`config.mk`:
```
export PLATFORM = ihp-sg13g2
export DESIGN_NAME = muldiv_unit
export DESIGN_NICKNAME = d
export VERILOG_FILES = /design/src/rtl/riscv_pkg.sv /design/src/rtl/muldiv_step.sv /design/src/rtl/muldiv_unit.sv
export SDC_FILE = /design/constraint.sdc
export NUM_CORES = 1
export LEC_CHECK = 0
export ABC_AREA = 1
export CORE_ASPECT_RATIO = 1.4
export CORE_MARGIN = 22
export CORE_UTILIZATION = 54
export DETAILED_ROUTE_END_ITERATION = 8
export DONT_BUFFER_PORTS = 1
export GPL_TIMING_DRIVEN = 0
export PLACE_DENSITY = 0.77
export SETUP_SLACK_MARGIN = 0.3
export SLEW_MARGIN = 20
export SYNTH_ARGS = -nofsm -noshare
export SYNTH_HDL_FRONTEND = slang
export SYNTH_SLANG_ARGS = --single-unit
```
`constraint.sdc`:
```
create_clock -name clk -period 5.9 [get_ports clk]
set_input_delay 0.885 -clock clk [delete_from_list [all_inputs] [get_ports clk]]
set_output_delay 0.885 -clock clk [all_outputs]
set_load 0.02 [all_outputs]
```
`src/rtl/riscv_pkg.sv`:
```
// Shared definitions for the RV32M multiply/divide unit.
//   XLEN          : operand/result width
//   MD_*          : funct3 encodings of the M-extension operations
//   md_state_e    : FSM state encoding of muldiv_unit
package riscv_pkg;

  localparam int XLEN = 32;

  localparam logic [2:0] MD_MUL    = 3'b000;
  localparam logic [2:0] MD_MULH   = 3'b001;
  localparam logic [2:0] MD_MULHSU = 3'b010;
  localparam logic [2:0] MD_MULHU  = 3'b011;
  localparam logic [2:0] MD_DIV    = 3'b100;
  localparam logic [2:0] MD_DIVU   = 3'b101;
  localparam logic [2:0] MD_REM    = 3'b110;
  localparam logic [2:0] MD_REMU   = 3'b111;

  typedef enum logic [1:0] {
    ST_IDLE = 2'd0,
    ST_CALC = 2'd1,
    ST_DONE = 2'd2
  } md_state_e;

endpackage

```
`src/rtl/muldiv_step.sv`:
```
// One iteration of the unsigned multiply/divide datapath (combinational).
//   is_div  : 1 = restoring shift-compare-subtract, 0 = radix-2 shift-add
//   acc_in  : {high half, low half} working register
//   opnd    : multiplicand (mul) or divisor (div) magnitude
//   acc_out : working register after this iteration
// Multiply: high half accumulates, low half holds the multiplier and shifts
// right, so after W steps acc holds the 2W-bit product.
// Divide: high half is the partial remainder, low half starts as the dividend
// and shifts left while quotient bits enter at bit 0.
module muldiv_step
  import riscv_pkg::*;
#(
  parameter int W = 32
) (
  input  logic             is_div,
  input  logic [2*W-1:0]   acc_in,
  input  logic [W-1:0]     opnd,
  output logic [2*W-1:0]   acc_out
);

  logic [W:0]   sum;
  logic [W:0]   rem_sh;
  logic [W-1:0] diff;

  always_comb begin
    sum     = '0;
    rem_sh  = '0;
    diff    = '0;
    acc_out = acc_in;
    if (is_div) begin
      // Shifted remainder can need W+1 bits before the compare.
      rem_sh = {acc_in[2*W-1:W], acc_in[W-1]};
      // When the subtract is taken the difference is below the divisor, so
      // the low W bits are exact.
      diff   = rem_sh[W-1:0] - opnd;
      if (rem_sh >= {1'b0, opnd}) begin
        acc_out = {diff, acc_in[W-2:0], 1'b1};
      end else begin
        acc_out = {rem_sh[W-1:0], acc_in[W-2:0], 1'b0};
      end
    end else begin
      sum     = {1'b0, acc_in[2*W-1:W]} + (acc_in[0] ? {1'b0, opnd} : {(W+1){1'b0}});
      acc_out = {sum, acc_in[W-1:1]};
    end
  end

endmodule

```
`src/rtl/muldiv_unit.sv`:
```
// Iterative RV32M multiply/divide unit for the EX stage.
//   clk, rst          : clock, synchronous active-high reset
//   start, op         : request and funct3 of the M-extension operation
//   rs1_data/rs2_data : forwarded operands, latched when the op is accepted
//   flush             : abort current operation / ignore start
//   stall_req         : combinational stall request to the hazard unit
//   busy              : registered, high while iterating
//   done              : registered one-cycle result-valid pulse
//   result            : registered result, held until the next done
// Operands are reduced to magnitudes on entry; the unsigned core runs 32
// iterations and the sign is restored on the final edge.
module muldiv_unit
  import riscv_pkg::*;
#(
  parameter int XLEN  = 32,
  parameter int CNT_W = 5
) (
  input  logic            clk,
  input  logic            rst,
  input  logic            start,
  input  logic [2:0]      op,
  input  logic [XLEN-1:0] rs1_data,
  input  logic [XLEN-1:0] rs2_data,
  input  logic            flush,
  output logic            stall_req,
  output logic            busy,
  output logic            done,
  output logic [XLEN-1:0] result
);

  md_state_e             state_q, state_d;
  logic [CNT_W-1:0]      cnt_q, cnt_d;
  logic [2:0]            op_q, op_d;
  logic [2*XLEN-1:0]     acc_q, acc_d;
  logic [XLEN-1:0]       opnd_q, opnd_d;
  logic                  neg_q, neg_d;
  logic                  rem_neg_q, rem_neg_d;
  logic                  busy_q, busy_d;
  logic                  done_q, done_d;
  logic [XLEN-1:0]       result_q, result_d;

  logic                  signed_a, signed_b, a_neg, b_neg;
  logic [XLEN-1:0]       a_mag, b_mag;
  logic                  div_by_zero, sgn_ovf;
  logic [2*XLEN-1:0]     step_acc, prod_fix;
  logic [XLEN-1:0]       quo_fix, rem_fix, final_res;

  // MUL is treated as signed x signed; the low half is identical either way.
  always_comb begin
    signed_a    = (op != MD_MULHU) && (op != MD_DIVU) && (op != MD_REMU);
    signed_b    = signed_a && (op != MD_MULHSU);
    a_neg       = signed_a & rs1_data[XLEN-1];
    b_neg       = signed_b & rs2_data[XLEN-1];
    a_mag       = a_neg ? -rs1_data : rs1_data;
    b_mag       = b_neg ? -rs2_data : rs2_data;
    div_by_zero = op[2] & (rs2_data == '0);
    sgn_ovf     = op[2] & ~op[0] & (rs1_data == {1'b1, {(XLEN-1){1'b0}}})
                  & (rs2_data == '1);
  end

  muldiv_step #(.W(XLEN)) u_step (
    .is_div  (op_q[2]),
    .acc_in  (acc_q),
    .opnd    (opnd_q),
    .acc_out (step_acc)
  );

  // Sign correction applied to the output of the last iteration.
  always_comb begin
    prod_fix  = neg_q ? -step_acc : step_acc;
    quo_fix   = neg_q ? -step_acc[XLEN-1:0] : step_acc[XLEN-1:0];
    rem_fix   = rem_neg_q ? -step_acc[2*XLEN-1:XLEN] : step_acc[2*XLEN-1:XLEN];
    final_res = prod_fix[XLEN-1:0];
    case (op_q)
      MD_MUL:                       final_res = prod_fix[XLEN-1:0];
      MD_MULH, MD_MULHSU, MD_MULHU: final_res = prod_fix[2*XLEN-1:XLEN];
      MD_DIV, MD_DIVU:              final_res = quo_fix;
      default:                      final_res = rem_fix;
    endcase
  end

  always_comb begin
    state_d   = state_q;
    cnt_d     = cnt_q;
    op_d      = op_q;
    acc_d     = acc_q;
    opnd_d    = opnd_q;
    neg_d     = neg_q;
    rem_neg_d = rem_neg_q;
    result_d  = result_q;
    busy_d    = 1'b0;
    done_d    = 1'b0;
    case (state_q)
      ST_IDLE: begin
        if (start && !flush) begin
          op_d      = op;
          acc_d     = {{XLEN{1'b0}}, a_mag};
          opnd_d    = b_mag;
          neg_d     = a_neg ^ b_neg;
          rem_neg_d = a_neg;
          cnt_d     = '0;
          if (div_by_zero) begin
            // op[1] separates REM* from DIV*.
            result_d = op[1] ? rs1_data : '1;
            state_d  = ST_DONE;
            done_d   = 1'b1;
          end else if (sgn_ovf) begin
            result_d = op[1] ? '0 : rs1_data;
            state_d  = ST_DONE;
            done_d   = 1'b1;
          end else begin
            state_d = ST_CALC;
            busy_d  = 1'b1;
          end
        end
      end
      ST_CALC: begin
        if (flush) begin
          state_d = ST_IDLE;
        end else begin
          acc_d = step_acc;
          cnt_d = cnt_q + 1'b1;
          if (cnt_q == {CNT_W{1'b1}}) begin
            state_d  = ST_DONE;
            done_d   = 1'b1;
            result_d = final_res;
          end else begin
            busy_d = 1'b1;
          end
        end
      end
      ST_DONE: begin
        state_d = ST_IDLE;
      end
      default: begin
        state_d = ST_IDLE;
      end
    endcase
  end

  always_ff @(posedge clk) begin
    if (rst) begin
      state_q   <= ST_IDLE;
      cnt_q     <= '0;
      op_q      <= '0;
      acc_q     <= '0;
      opnd_q    <= '0;
      neg_q     <= 1'b0;
      rem_neg_q <= 1'b0;
      busy_q    <= 1'b0;
      done_q    <= 1'b0;
      result_q  <= '0;
    end else begin
      state_q   <= state_d;
      cnt_q     <= cnt_d;
      op_q      <= op_d;
      acc_q     <= acc_d;
      opnd_q    <= opnd_d;
      neg_q     <= neg_d;
      rem_neg_q <= rem_neg_d;
      busy_q    <= busy_d;
      done_q    <= done_d;
      result_q  <= result_d;
    end
  end

  // Combinational so the pipeline freezes in the very cycle start is seen.
  assign stall_req = ((state_q == ST_IDLE) & start & ~flush) | (state_q == ST_CALC);
  assign busy      = busy_q;
  assign done      = done_q;
  assign result    = result_q;

endmodule

```
Word-level counts from Yosys, hierarchy flattened
Index checks and enable logic that the tools add are counted.
{"block": "classes", "addsub": 8, "order_cmp": 1, "eq_ne": 18, "n_mux": 41, "n_bitwise": 12, "n_reduce_logical": 15}
{"op": "$mux W32", "n": 12}
{"op": "$mux W64", "n": 5}
{"op": "$neg A32 Y32", "n": 4}
{"op": "$pmux W64 S2", "n": 1}
{"op": "$pmux W32 S3", "n": 1}
{"op": "$eq A32 B32 Y1 const B", "n": 2}
{"op": "$neg A64 Y64", "n": 1}
{"op": "$pmux W32 S2", "n": 1}
{"op": "$add A32 B33 Y33", "n": 1}
{"op": "$ge A33 B32 Y1", "n": 1}
{"op": "$logic_not A32 Y1", "n": 1}
{"op": "$sub A32 B32 Y32", "n": 1}
{"op": "$ne A3 B3 Y1 const B", "n": 4}
{"op": "$mux W1", "n": 10}
{"op": "$mux W2", "n": 5}
{"op": "$mux W5", "n": 2}
{"op": "$pmux W5 S2", "n": 1}
{"op": "$and A1 B1 Y1", "n": 8}
{"op": "$eq A3 B2 Y1 const B", "n": 2}
{"op": "$eq A3 B3 Y1 const B", "n": 2}
{"op": "$ne A2 B2 Y1 const B", "n": 3}
{"op": "$ne A3 B2 Y1 const B", "n": 2}
{"op": "$add A5 B1 Y5 const B", "n": 1}
{"op": "$eq A5 B5 Y1 const B", "n": 1}
{"op": "17 further kinds", "n": 23}
{"block": "totals", "regBits": 142}

Logic depth before layout (Yosys ltp)
Gate-level depths: netlist of the first run.
{"block": "depth", "depth_word": 9, "depth_mapped": 53}

Modules after synthesis
From an unflattened synthesis of the first run, not the netlist that was laid out.
{"block": "unflattened", "hier_cells": 2466, "hier_area_um2": 27089.4}
{"module": "muldiv_unit", "n_inst": 1, "cells_per_inst": 1673, "area_per_inst_um2": 20204.0, "seq_area_each_um2": 6956.4}
{"module": "muldiv_step", "n_inst": 1, "cells_per_inst": 793, "area_per_inst_um2": 6885.4, "seq_area_each_um2": 0.0}

Least setup slack after synthesis of the first run
Ideal clock, no wire load.
{"block": "synth_path", "kind": "input -> register", "start": "input port rs1_data[2]", "end": "register result_q[23] (netlist: result[23])", "setup_time_ns": 0.125, "t_arrival_ns": 4.050, "slack_ns": 1.725, "stages": 44, "n_path_buf": 2, "cell_sequence": "inv_1 -> nand3_1 -> nand2b_2 -> nor3_2 -> nand2_2 -> or2_2 -> or2_2 -> nor2_2 -> inv_2 -> nor3_1 -> nand2b_2 -> nor2_2 -> inv_1 -> nor2_2 -> inv_4 -> nor3_1 -> nand2b_2 -> nor2_2 -> [... 8 more ...] -> inv_4 -> nor3_1 -> nand2b_2 -> nor2_2 -> inv_1 -> nor2_1 -> inv_2 -> nor2_1 -> nand4_1 -> o21ai_1 -> nand2_2 -> nand2_2 -> buf_8 -> inv_16 -> buf_8 -> a21oi_1 -> nand2_2 -> a21oi_2"}
{"item": "start, declared", "line_no": "muldiv_unit.sv:22", "text": "input logic [XLEN-1:0] rs1_data,"}
{"item": "end signal, assigned", "line_no": "muldiv_unit.sv:163", "text": "result_q <= result_d;"}
{"item": "end, declared", "line_no": "muldiv_unit.sv:40", "text": "logic [XLEN-1:0] result_q, result_d;"}

Worst setup path after layout of the first run
{"block": "layout_path", "start": "register opnd_q[0]", "end": "register result_q[5] (netlist: result[5])"}
{"block": "layout_between", "elab_chain_len": 9, "elab_cells_between_ends": 16, "classes_between": "add/sub: 5; order compare: 1; mux: 10"}
{"item": "start, declared", "line_no": "muldiv_unit.sv:35", "text": "logic [XLEN-1:0] opnd_q, opnd_d;"}
{"item": "start signal, assigned", "line_no": "muldiv_unit.sv:158", "text": "opnd_q <= opnd_d;"}
{"item": "$mux W32, or another cell as far along", "line_no": "muldiv_step.sv:42", "text": "sum = {1'b0, acc_in[2*W-1:W]} + (acc_in[0] ? {1'b0, opnd} : {(W+1){1'b0}});"}
{"item": "$add A32 B33 Y33 / $mux W64 (equally long branches)", "line_no": "muldiv_step.sv:42, muldiv_step.sv:36"}
{"item": "$mux W64 (*)", "line_no": "muldiv_step.sv:30", "text": "if (is_div) begin"}
{"item": "$neg A64 Y64, or another cell as far along", "line_no": "muldiv_unit.sv:70", "text": "prod_fix = neg_q ? -step_acc : step_acc;"}
{"item": "$mux W64, or another cell as far along", "line_no": "muldiv_unit.sv:70"}
{"item": "$pmux W32 S3 (*)", "line_no": "muldiv_unit.sv:74", "text": "case (op_q)"}
{"item": "$mux W32 (*)", "line_no": "muldiv_unit.sv:123", "text": "if (cnt_q == {CNT_W{1'b1}}) begin"}
{"item": "$mux W32 (*)", "line_no": "muldiv_unit.sv:118", "text": "if (flush) begin"}
{"item": "$pmux W32 S2 (*)", "line_no": "muldiv_unit.sv:93", "text": "case (state_q)"}
Mark *: on every way between the ends. The rest lies on a longest branch, timed or not. The select of a mux whose other input is x is not followed.
A chain may end at the register's enable or synchronous reset.

==> results of run 1 <==
report_power, final:
group	total [mW]	switching, mW	internal (mW)
logic	0.614	0.399	0.215
clock network	1.20	0.387	0.812
registers	1.37	0.0177	1.35
total	3.18	0.803	2.38
cells by family after synthesis:
| logic type | Yosys count | synth area share [%] |
|---|---|---|
| simple gates | 1209 | 35.1 |
| buf+inv | 466 | 14.9 |
| other cells | 1 | 0.0251 |
| xor+xnor | 133 | 6.69 |
| compound gates | 593 | 19.2 |
| flops | 142 | 24.1 |
layout make-up:
| type | instances | area share [%] |
|---|---|---|
| buffer | 208 | 8.71 |
| clock buffer | 49 | 4.65 |
| clock inverter | 14 | 0.235 |
| inverter | 258 | 4.62 |
| multi-input combinational | 1935 | 54.4 |
| sequential | 142 | 21.5 |
| tie | 142 | 3.18 |
| timing repair buffer | 122 | 2.75 |
registers in the layout, indices dropped and copies added, names as in the netlist:
register   flops
acc_q         64
busy           1
cnt_q          5
done           1
neg_q          1
op_q           3
opnd_q        32
rem_neg_q      1
result        32
state_q        2
cells in the final DEF, fill, tap and decap left out, types with 37 or more instances in the layout:
cell type / n
nand2_1: 508
a21oi_1: 338
inv_1: 251
nor2_1: 241
buf_1: 230
o21ai_1: 201
dfrbpq_1: 142
tiehi: 142
nand3_1: 120
xnor2_1: 96
buf_8: 89
nand2_2: 78
nor3_1: 56
nand2b_1: 51
xor2_1: 37
worst paths after layout:
| path | slack [ns] | end | start | cells past startpoint |
|---|---|---|---|---|
| max | 0.71 | result[5] | opnd_q[0] | 50 |
| min | 0.29 | done | state_q[1] | 1 |
| max reg2reg | 0.71 | result[5] | opnd_q[0] | 50 |
| min reg2reg | 0.29 | done | state_q[1] | 1 |
per-layer routing:
layer   part of all wire [%]  routed length [um]
Metal2                    45               38300
Metal3                    37               31700
Metal4                    18               15300
Metal5                  0.19                 161
through the flow:
step / instance area [sq um] / std cells / setup slack [ns] / hold WS (ns) / power (mW)
6_report: 32400 / 2870 / 0.713 / 0.294 / 3.18
5_1_grt: 32400 / 2870 / 0.405 / 0.295 / 3.28
4_1_cts: 32300 / 2868 / 0.485 / 0.286 / 3.17
3_5_place_dp: 30800 / 2805 / 0.0627 / 0.277 / 1.97
3_3_place_gp: 29900 / 2685 / 0.849 / 0.266 / 1.93
2_1_floorplan: 29900 / 2685 / 1.72 / 0.249 / 1.80
worst reg2reg max path: cells and delay by family, from the launching register on:
kind / cells / stage delay [ns]
xor+xnor: 1 / 0.11
simple gates: 35 / 2.78
flops: 1 / 0.22
compound gates: 5 / 0.74
buf+inv: 9 / 1.20
repair_timing:
action,in CTS,in global routing
setup buffers,0,2
gates resized for setup,0,2
endpoints found under the setup margin,0,25
==> results_dict.tcl, run 1 <==
set metrics [dict create \
    status "complete, but fails checks" \
    violations "fanout limit" \
    multi_input_area_sq_um 17600 \
    synth_most_common_cell "nand2_1" \
    dieHeight_um 318 \
    yosys-top-cells-area "dfrbpq_1 24%, nand2_1 13%, a21oi_1 11%, o21ai_1 6.3%, nor2_1 6.1%" \
    cts_buffers 49 \
    tns_ns 0 \
    cts_tree "done" \
    drt_iter0_markers 1747 \
    clockBufferDepth 3 \
    seq_area_sq_um 6960 \
    critPathCaptureType "flop" \
    synth_common_cells "508 x nand2_1, 338 x a21oi_1, 241 x nor2_1" \
    ir_worst_vdd_uv 2820 \
    finalClockSkew_ns 0.0185 \
    clk_latency_ns 0.39 \
    nFillCells 3076 \
    max_freq_ghz 0.193 \
    synth_top_area_share_pct 24.1 \
    grt_pass1_vias 16900 \
    netlist_area_sq_um 28900 \
    cap_violations 0 \
    fin_nets 2929 \
    h-tree-depth 5 \
    ys_seq_area_share_pct 24.1 \
    postCtsHoldBufs 0 \
    p_per_area_nw_per_um2 98.3 \
    syn_area_per_cell_sq_um 11.3 \
    ys_warn_count 1 \
    drc_errors 0 \
    final_core_utilization_pct 61.0 \
    path_max_fanout 8 \
    grt_util_metal4_pct 5.31 \
    ys_types 38 \
    vias 18400 \
    gr-usage-metal3_pct 19.1 \
    tightest_slew_ns 0.444 \
    netlist_instances 2544 \
    startpoint_type "flop" \
    io_pins 106 \
    ys.flop_type "dfrbpq_1" \
    track_usage_pct 14.6 \
    gp_congestion 0.602 \
    drv_fanout 1 \
    coreArea_sq_um 53000 \
    place_hpwl_um 72500 \
    final_antenna_net_count 0 \
    clock_sinks 142 \
    tap_cells 0 \
    synth_top_cell_by_area "dfrbpq_1" \
    n_antenna_cell 0 \
    globalRouteOverflowTotal 0 \
    cts_root_buffer "buf_8" \
    crit_arrival_ns 5.44 \
    rsz0062_at_grt "false" \
    finalHoldViolations 0 \
    grt_pass1_wl_um 125000 \
    grtUsagemetal2_pct 36.5 \
    vias_per_cell 6.41 \
    worst-setup-path-type "reg -> reg" \
    die_w_um 239 \
    crit_path_frequent_cell "nand2_2" \
    num_rows 72 \
    grt_max_degree 17 \
    syn_to_final_growth_pct 12.1 \
    start_util_pct 54.4 \
    dieArea_sq_um 76000 \
    period_minus_slack_ns 5.19 \
    antenna_found_initial 1 \
    wl_um 85400 \
    ys_ff_latch 142 \
    timing.critical_path.buf_inv 9 \
    drive_above_1_share_pct 10.9 \
    leakage_nw 1440 \
    holdCritPathClass "reg -> reg" \
    cp.required_ns 6.15 \
    slew-limit-headroom_pct 82.3 \
    finalCritPeriodShare_pct 87.9 \
    setup_violations 0 \
    slowest_delay_ns 0.23 \
    wl_per_cell_um 29.7 \
    slew_viol_final 0 \
    portBuffers 0 \
    drt_pre_antenna_iters 5 \
    crit_family "simple AND/OR/NAND/NOR gates" \
    path_clk_slew_ns 0.03 \
    grt-busiest-layer "Metal2" \
    critPathSlowestCell "buf_1" \
]
(Power assumes the default switching activity.)
==> run 2: changes to the inputs <==
--- a/config.mk
+++ b/config.mk
@@ -5,7 +5,6 @@
 export SDC_FILE = /design/constraint.sdc
 export NUM_CORES = 1
 export LEC_CHECK = 0
-export ABC_AREA = 1
 export CORE_ASPECT_RATIO = 1.4
 export CORE_MARGIN = 22
 export CORE_UTILIZATION = 54
==> run 2 against run 1 <==
  * Worst hold slack gained 0.023 ns
  * Register-to-register slack got worse by 0.03 ns
  * Largest cell class unchanged
  * Via count is 17% higher
  * Wire length rose by 24%
  * Flip-flop and latch count stayed put
  * Largest power group is now the clock network
  * Critical path type unchanged
  * The run still ends with fanout limit unresolved
  * Count of clock-buffer cells in the layout unchanged
==> results_dict.tcl, run 2 <==
set metrics [dict create \
    status "complete, but fails checks" \
    violations "fanout limit" \
    tns_ns 0 \
    vias 21600 \
    ys_seq_area_share_pct 22.2 \
    wl_metal3_um 35200 \
    seqPwrFrac_pct 36.0 \
    globalRouteOverflowTotal 0 \
    path_clk_slew_ns 0.02 \
    seq_area_sq_um 6960 \
    setup_ws_ns 0.678 \
    dieArea_sq_um 81600 \
    setup_violations 0 \
    rsz0062_at_grt "false" \
    synth_comb_area_leader "simple AND/OR/NAND/NOR gates" \
    gp_congestion 0.569 \
    combPwrFrac_pct 19.9 \
    grt_pass1_wl_um 152000 \
    synth_compound_area_share_pct 20.6 \
    die_w_um 248 \
    intPower_mw 2.83 \
    dp_cells 2975 \
    nFillCells 3198 \
    finalCritPeriodShare_pct 88.5 \
    clk_latency_ns 0.30 \
    critPathCaptureType "flop" \
    power_switching_share_pct 25.3 \
    ys_ff_latch 142 \
    cts_root_buffer "buf_16" \
    track_usage_pct 17.0 \
    finalClockSkew_ns 0.0103 \
    fin_hold_ws_ns 0.317 \
    cts_setup_buffers 0 \
    antenna_found_initial 0 \
    dieHeight_um 329 \
    post_cts_resize_count 0 \
    final_cell_mix "432 x buf_1, 355 x nor2_1, 249 x nand2_1" \
    drt_pre_antenna_iters 5 \
    tightest_slew_ns 0.511 \
    postCtsHoldBufs 0 \
    vias_per_cell 7.11 \
    cts_buffers 49 \
    clock_sinks 142 \
    grt_pass1_vias 19400 \
    holdCritPathClass "reg -> reg" \
    ys.flop_type "dfrbpq_1" \
    start_util_pct 54.4 \
    p_clk_share_pct 44.1 \
    p_per_area_nw_per_um2 105 \
    drt_iter0_markers 2436 \
    mostFrequentLayoutCell "buf_1" \
    synth.mux.area_fraction_pct 2.72 \
    netlist_instances 2655 \
    synth_top_cell_by_area "dfrbpq_1" \
    num_rows 75 \
    synth_xor_area_share_pct 10.1 \
    grt_max_degree 17 \
    wl_metal2_um 44000 \
    netlist_area_sq_um 31400 \
    final_antenna_net_count 0 \
    clockBufferDepth 3 \
    fin_nets 3097 \
    path_max_fanout 8 \
    multi_input_area_sq_um 20800 \
    worst-setup-path-type "reg -> reg" \
    place_hpwl_um 89200 \
    drv_fanout 1 \
    syn_to_final_growth_pct 14.7 \
    switchingPower_uw 956 \
    ys_types 40 \
    leakage_nw 1530 \
    coreArea_sq_um 57700 \
    io_pins 106 \
    tap_cells 0 \
    synth_common_cells "355 x nor2_1, 256 x buf_1, 249 x nand2_1" \
    wl_um 106000 \
    slew-limit-headroom_pct 79.6 \
    portBuffers 0 \
    period_minus_slack_ns 5.22 \
    largest_reg_flops 64 \
    cts_tree "done" \
    startpoint_type "flop" \
    wl_per_cell_um 34.8 \
    syn_area_per_cell_sq_um 11.8 \
    synth_most_common_cell "nor2_1" \
    max_freq_ghz 0.192 \
    ir_worst_vdd_uv 4730 \
    cap_violations 0 \
    ys_warn_count 1 \
    n_antenna_cell 0 \
    finalHoldViolations 0 \
    crit_arrival_ns 5.39 \
    yosys.area_share.simple_pct 32.8 \
    synth_top_area_share_pct 22.2 \
    yosys-top-cells-area "dfrbpq_1 22%, nor2_1 8.2%, o21ai_1 7.0%, xnor2_1 6.8%, buf_1 5.9%" \
    cp.required_ns 6.07 \
    drc_errors 0 \
    final_cells 3038 \
    dp_slack_ns 0.403 \
    metal4WireLength_um 26200 \
    h-tree-depth 5 \
    drive_above_1_share_pct 6.68 \
    slew_viol_final 0 \
    top_register "acc_q" \
]
-- run 2: changes by cell type after synthesis, sizes merged, moves of 51 or more --
cell / before / now
a221oi: 2 / 96
a21oi: 349 / 183
nor2: 268 / 356
nand2: 586 / 252
buf: 205 / 370
xnor2: 96 / 147
nor3: 66 / 119
inv: 258 / 80
-- run 2: path summary, 6_finish.rpt --
kind	from	end	slack, ns	cells past startpoint
worst max register to register	op_q[2]	result[30]	0.68	25
worst min register to register	acc_q[12]	acc_q[12]	0.32	2
worst max-delay path	op_q[2]	result[30]	0.68	25
worst min-delay path	acc_q[12]	acc_q[12]	0.32	2
-- run 2: power groups by stage --
stage / Clock [mW] / Combinational [mW] / Sequential [mW]
finish: 1.67 / 0.753 / 1.36
global route: 1.72 / 0.805 / 1.36
CTS: 1.67 / 0.726 / 1.36
detailed placement: 0 / 0.720 / 1.37
global placement: 0 / 0.661 / 1.37
floorplan: 0 / 0.503 / 1.37
-- run 2: stage by stage --
step / utilization (%) / total power, mW / cell area [sq um]
2_1_floorplan: - / 1.87 / 32400
3_3_place_gp: 56.2 / 2.03 / 32400
3_5_place_dp: 58.4 / 2.09 / 33700
4_1_cts: 62.4 / 3.76 / 36000
5_1_grt: 62.4 / 3.89 / 36000
6_report: 62.4 / 3.79 / 36000
-- run 2: cell type report --
class                           instances  share of cell area [%]
Buffer                                370                    8.94
Tie cell                              142                    2.86
Inverter                               80                    1.22
Clock buffer                           49                    6.17
Clock inverter                         14                   0.212
Timing Repair Buffer                  179                    3.62
Sequential cell                       142                    19.3
Multi-Input combinational cell       2062                    57.7
-- run 2: kinds of logic (layout without fill, tap and decap cells) --
kind of cell              Yosys count  in the layout
buffers and inverters             450            692
muxes                              47             47
AOI/OAI and AO/OA                 625            625
other                               1            142
and+or+nand+nor                  1172           1172
DFF                               142            142
xor gates and xnor gates          218            218
-- run 2: worst max-delay path, stage by stage, from the launching register on --
cell and delay [ns]:
dfrbpq_1 0.16, buf_1 0.07, buf_1 0.13, buf_1 0.24
buf_2 0.20, buf_2 0.20, buf_1 0.20, buf_1 0.30
buf_2 0.20, buf_1 0.29, buf_1 0.23, buf_2 0.23
buf_2 0.16, buf_1 0.25, buf_1 0.17, buf_1 0.26
buf_2 0.16, buf_1 0.26, buf_1 0.18, buf_2 0.21
mux2_1 0.20, buf_1 0.14, nor2b_1 0.08, o21ai_1 0.06
a221oi_1 0.36, o21ai_1 0.11
-- run 2: routing by layer --
metal	share of wire, %	vias to the layer above	track usage (%)
Metal1	-	9757	-
Metal2	42	9740	41.1
Metal3	33	2004	19.8
Metal4	25	85	10.9
Metal5	0.38	-	0
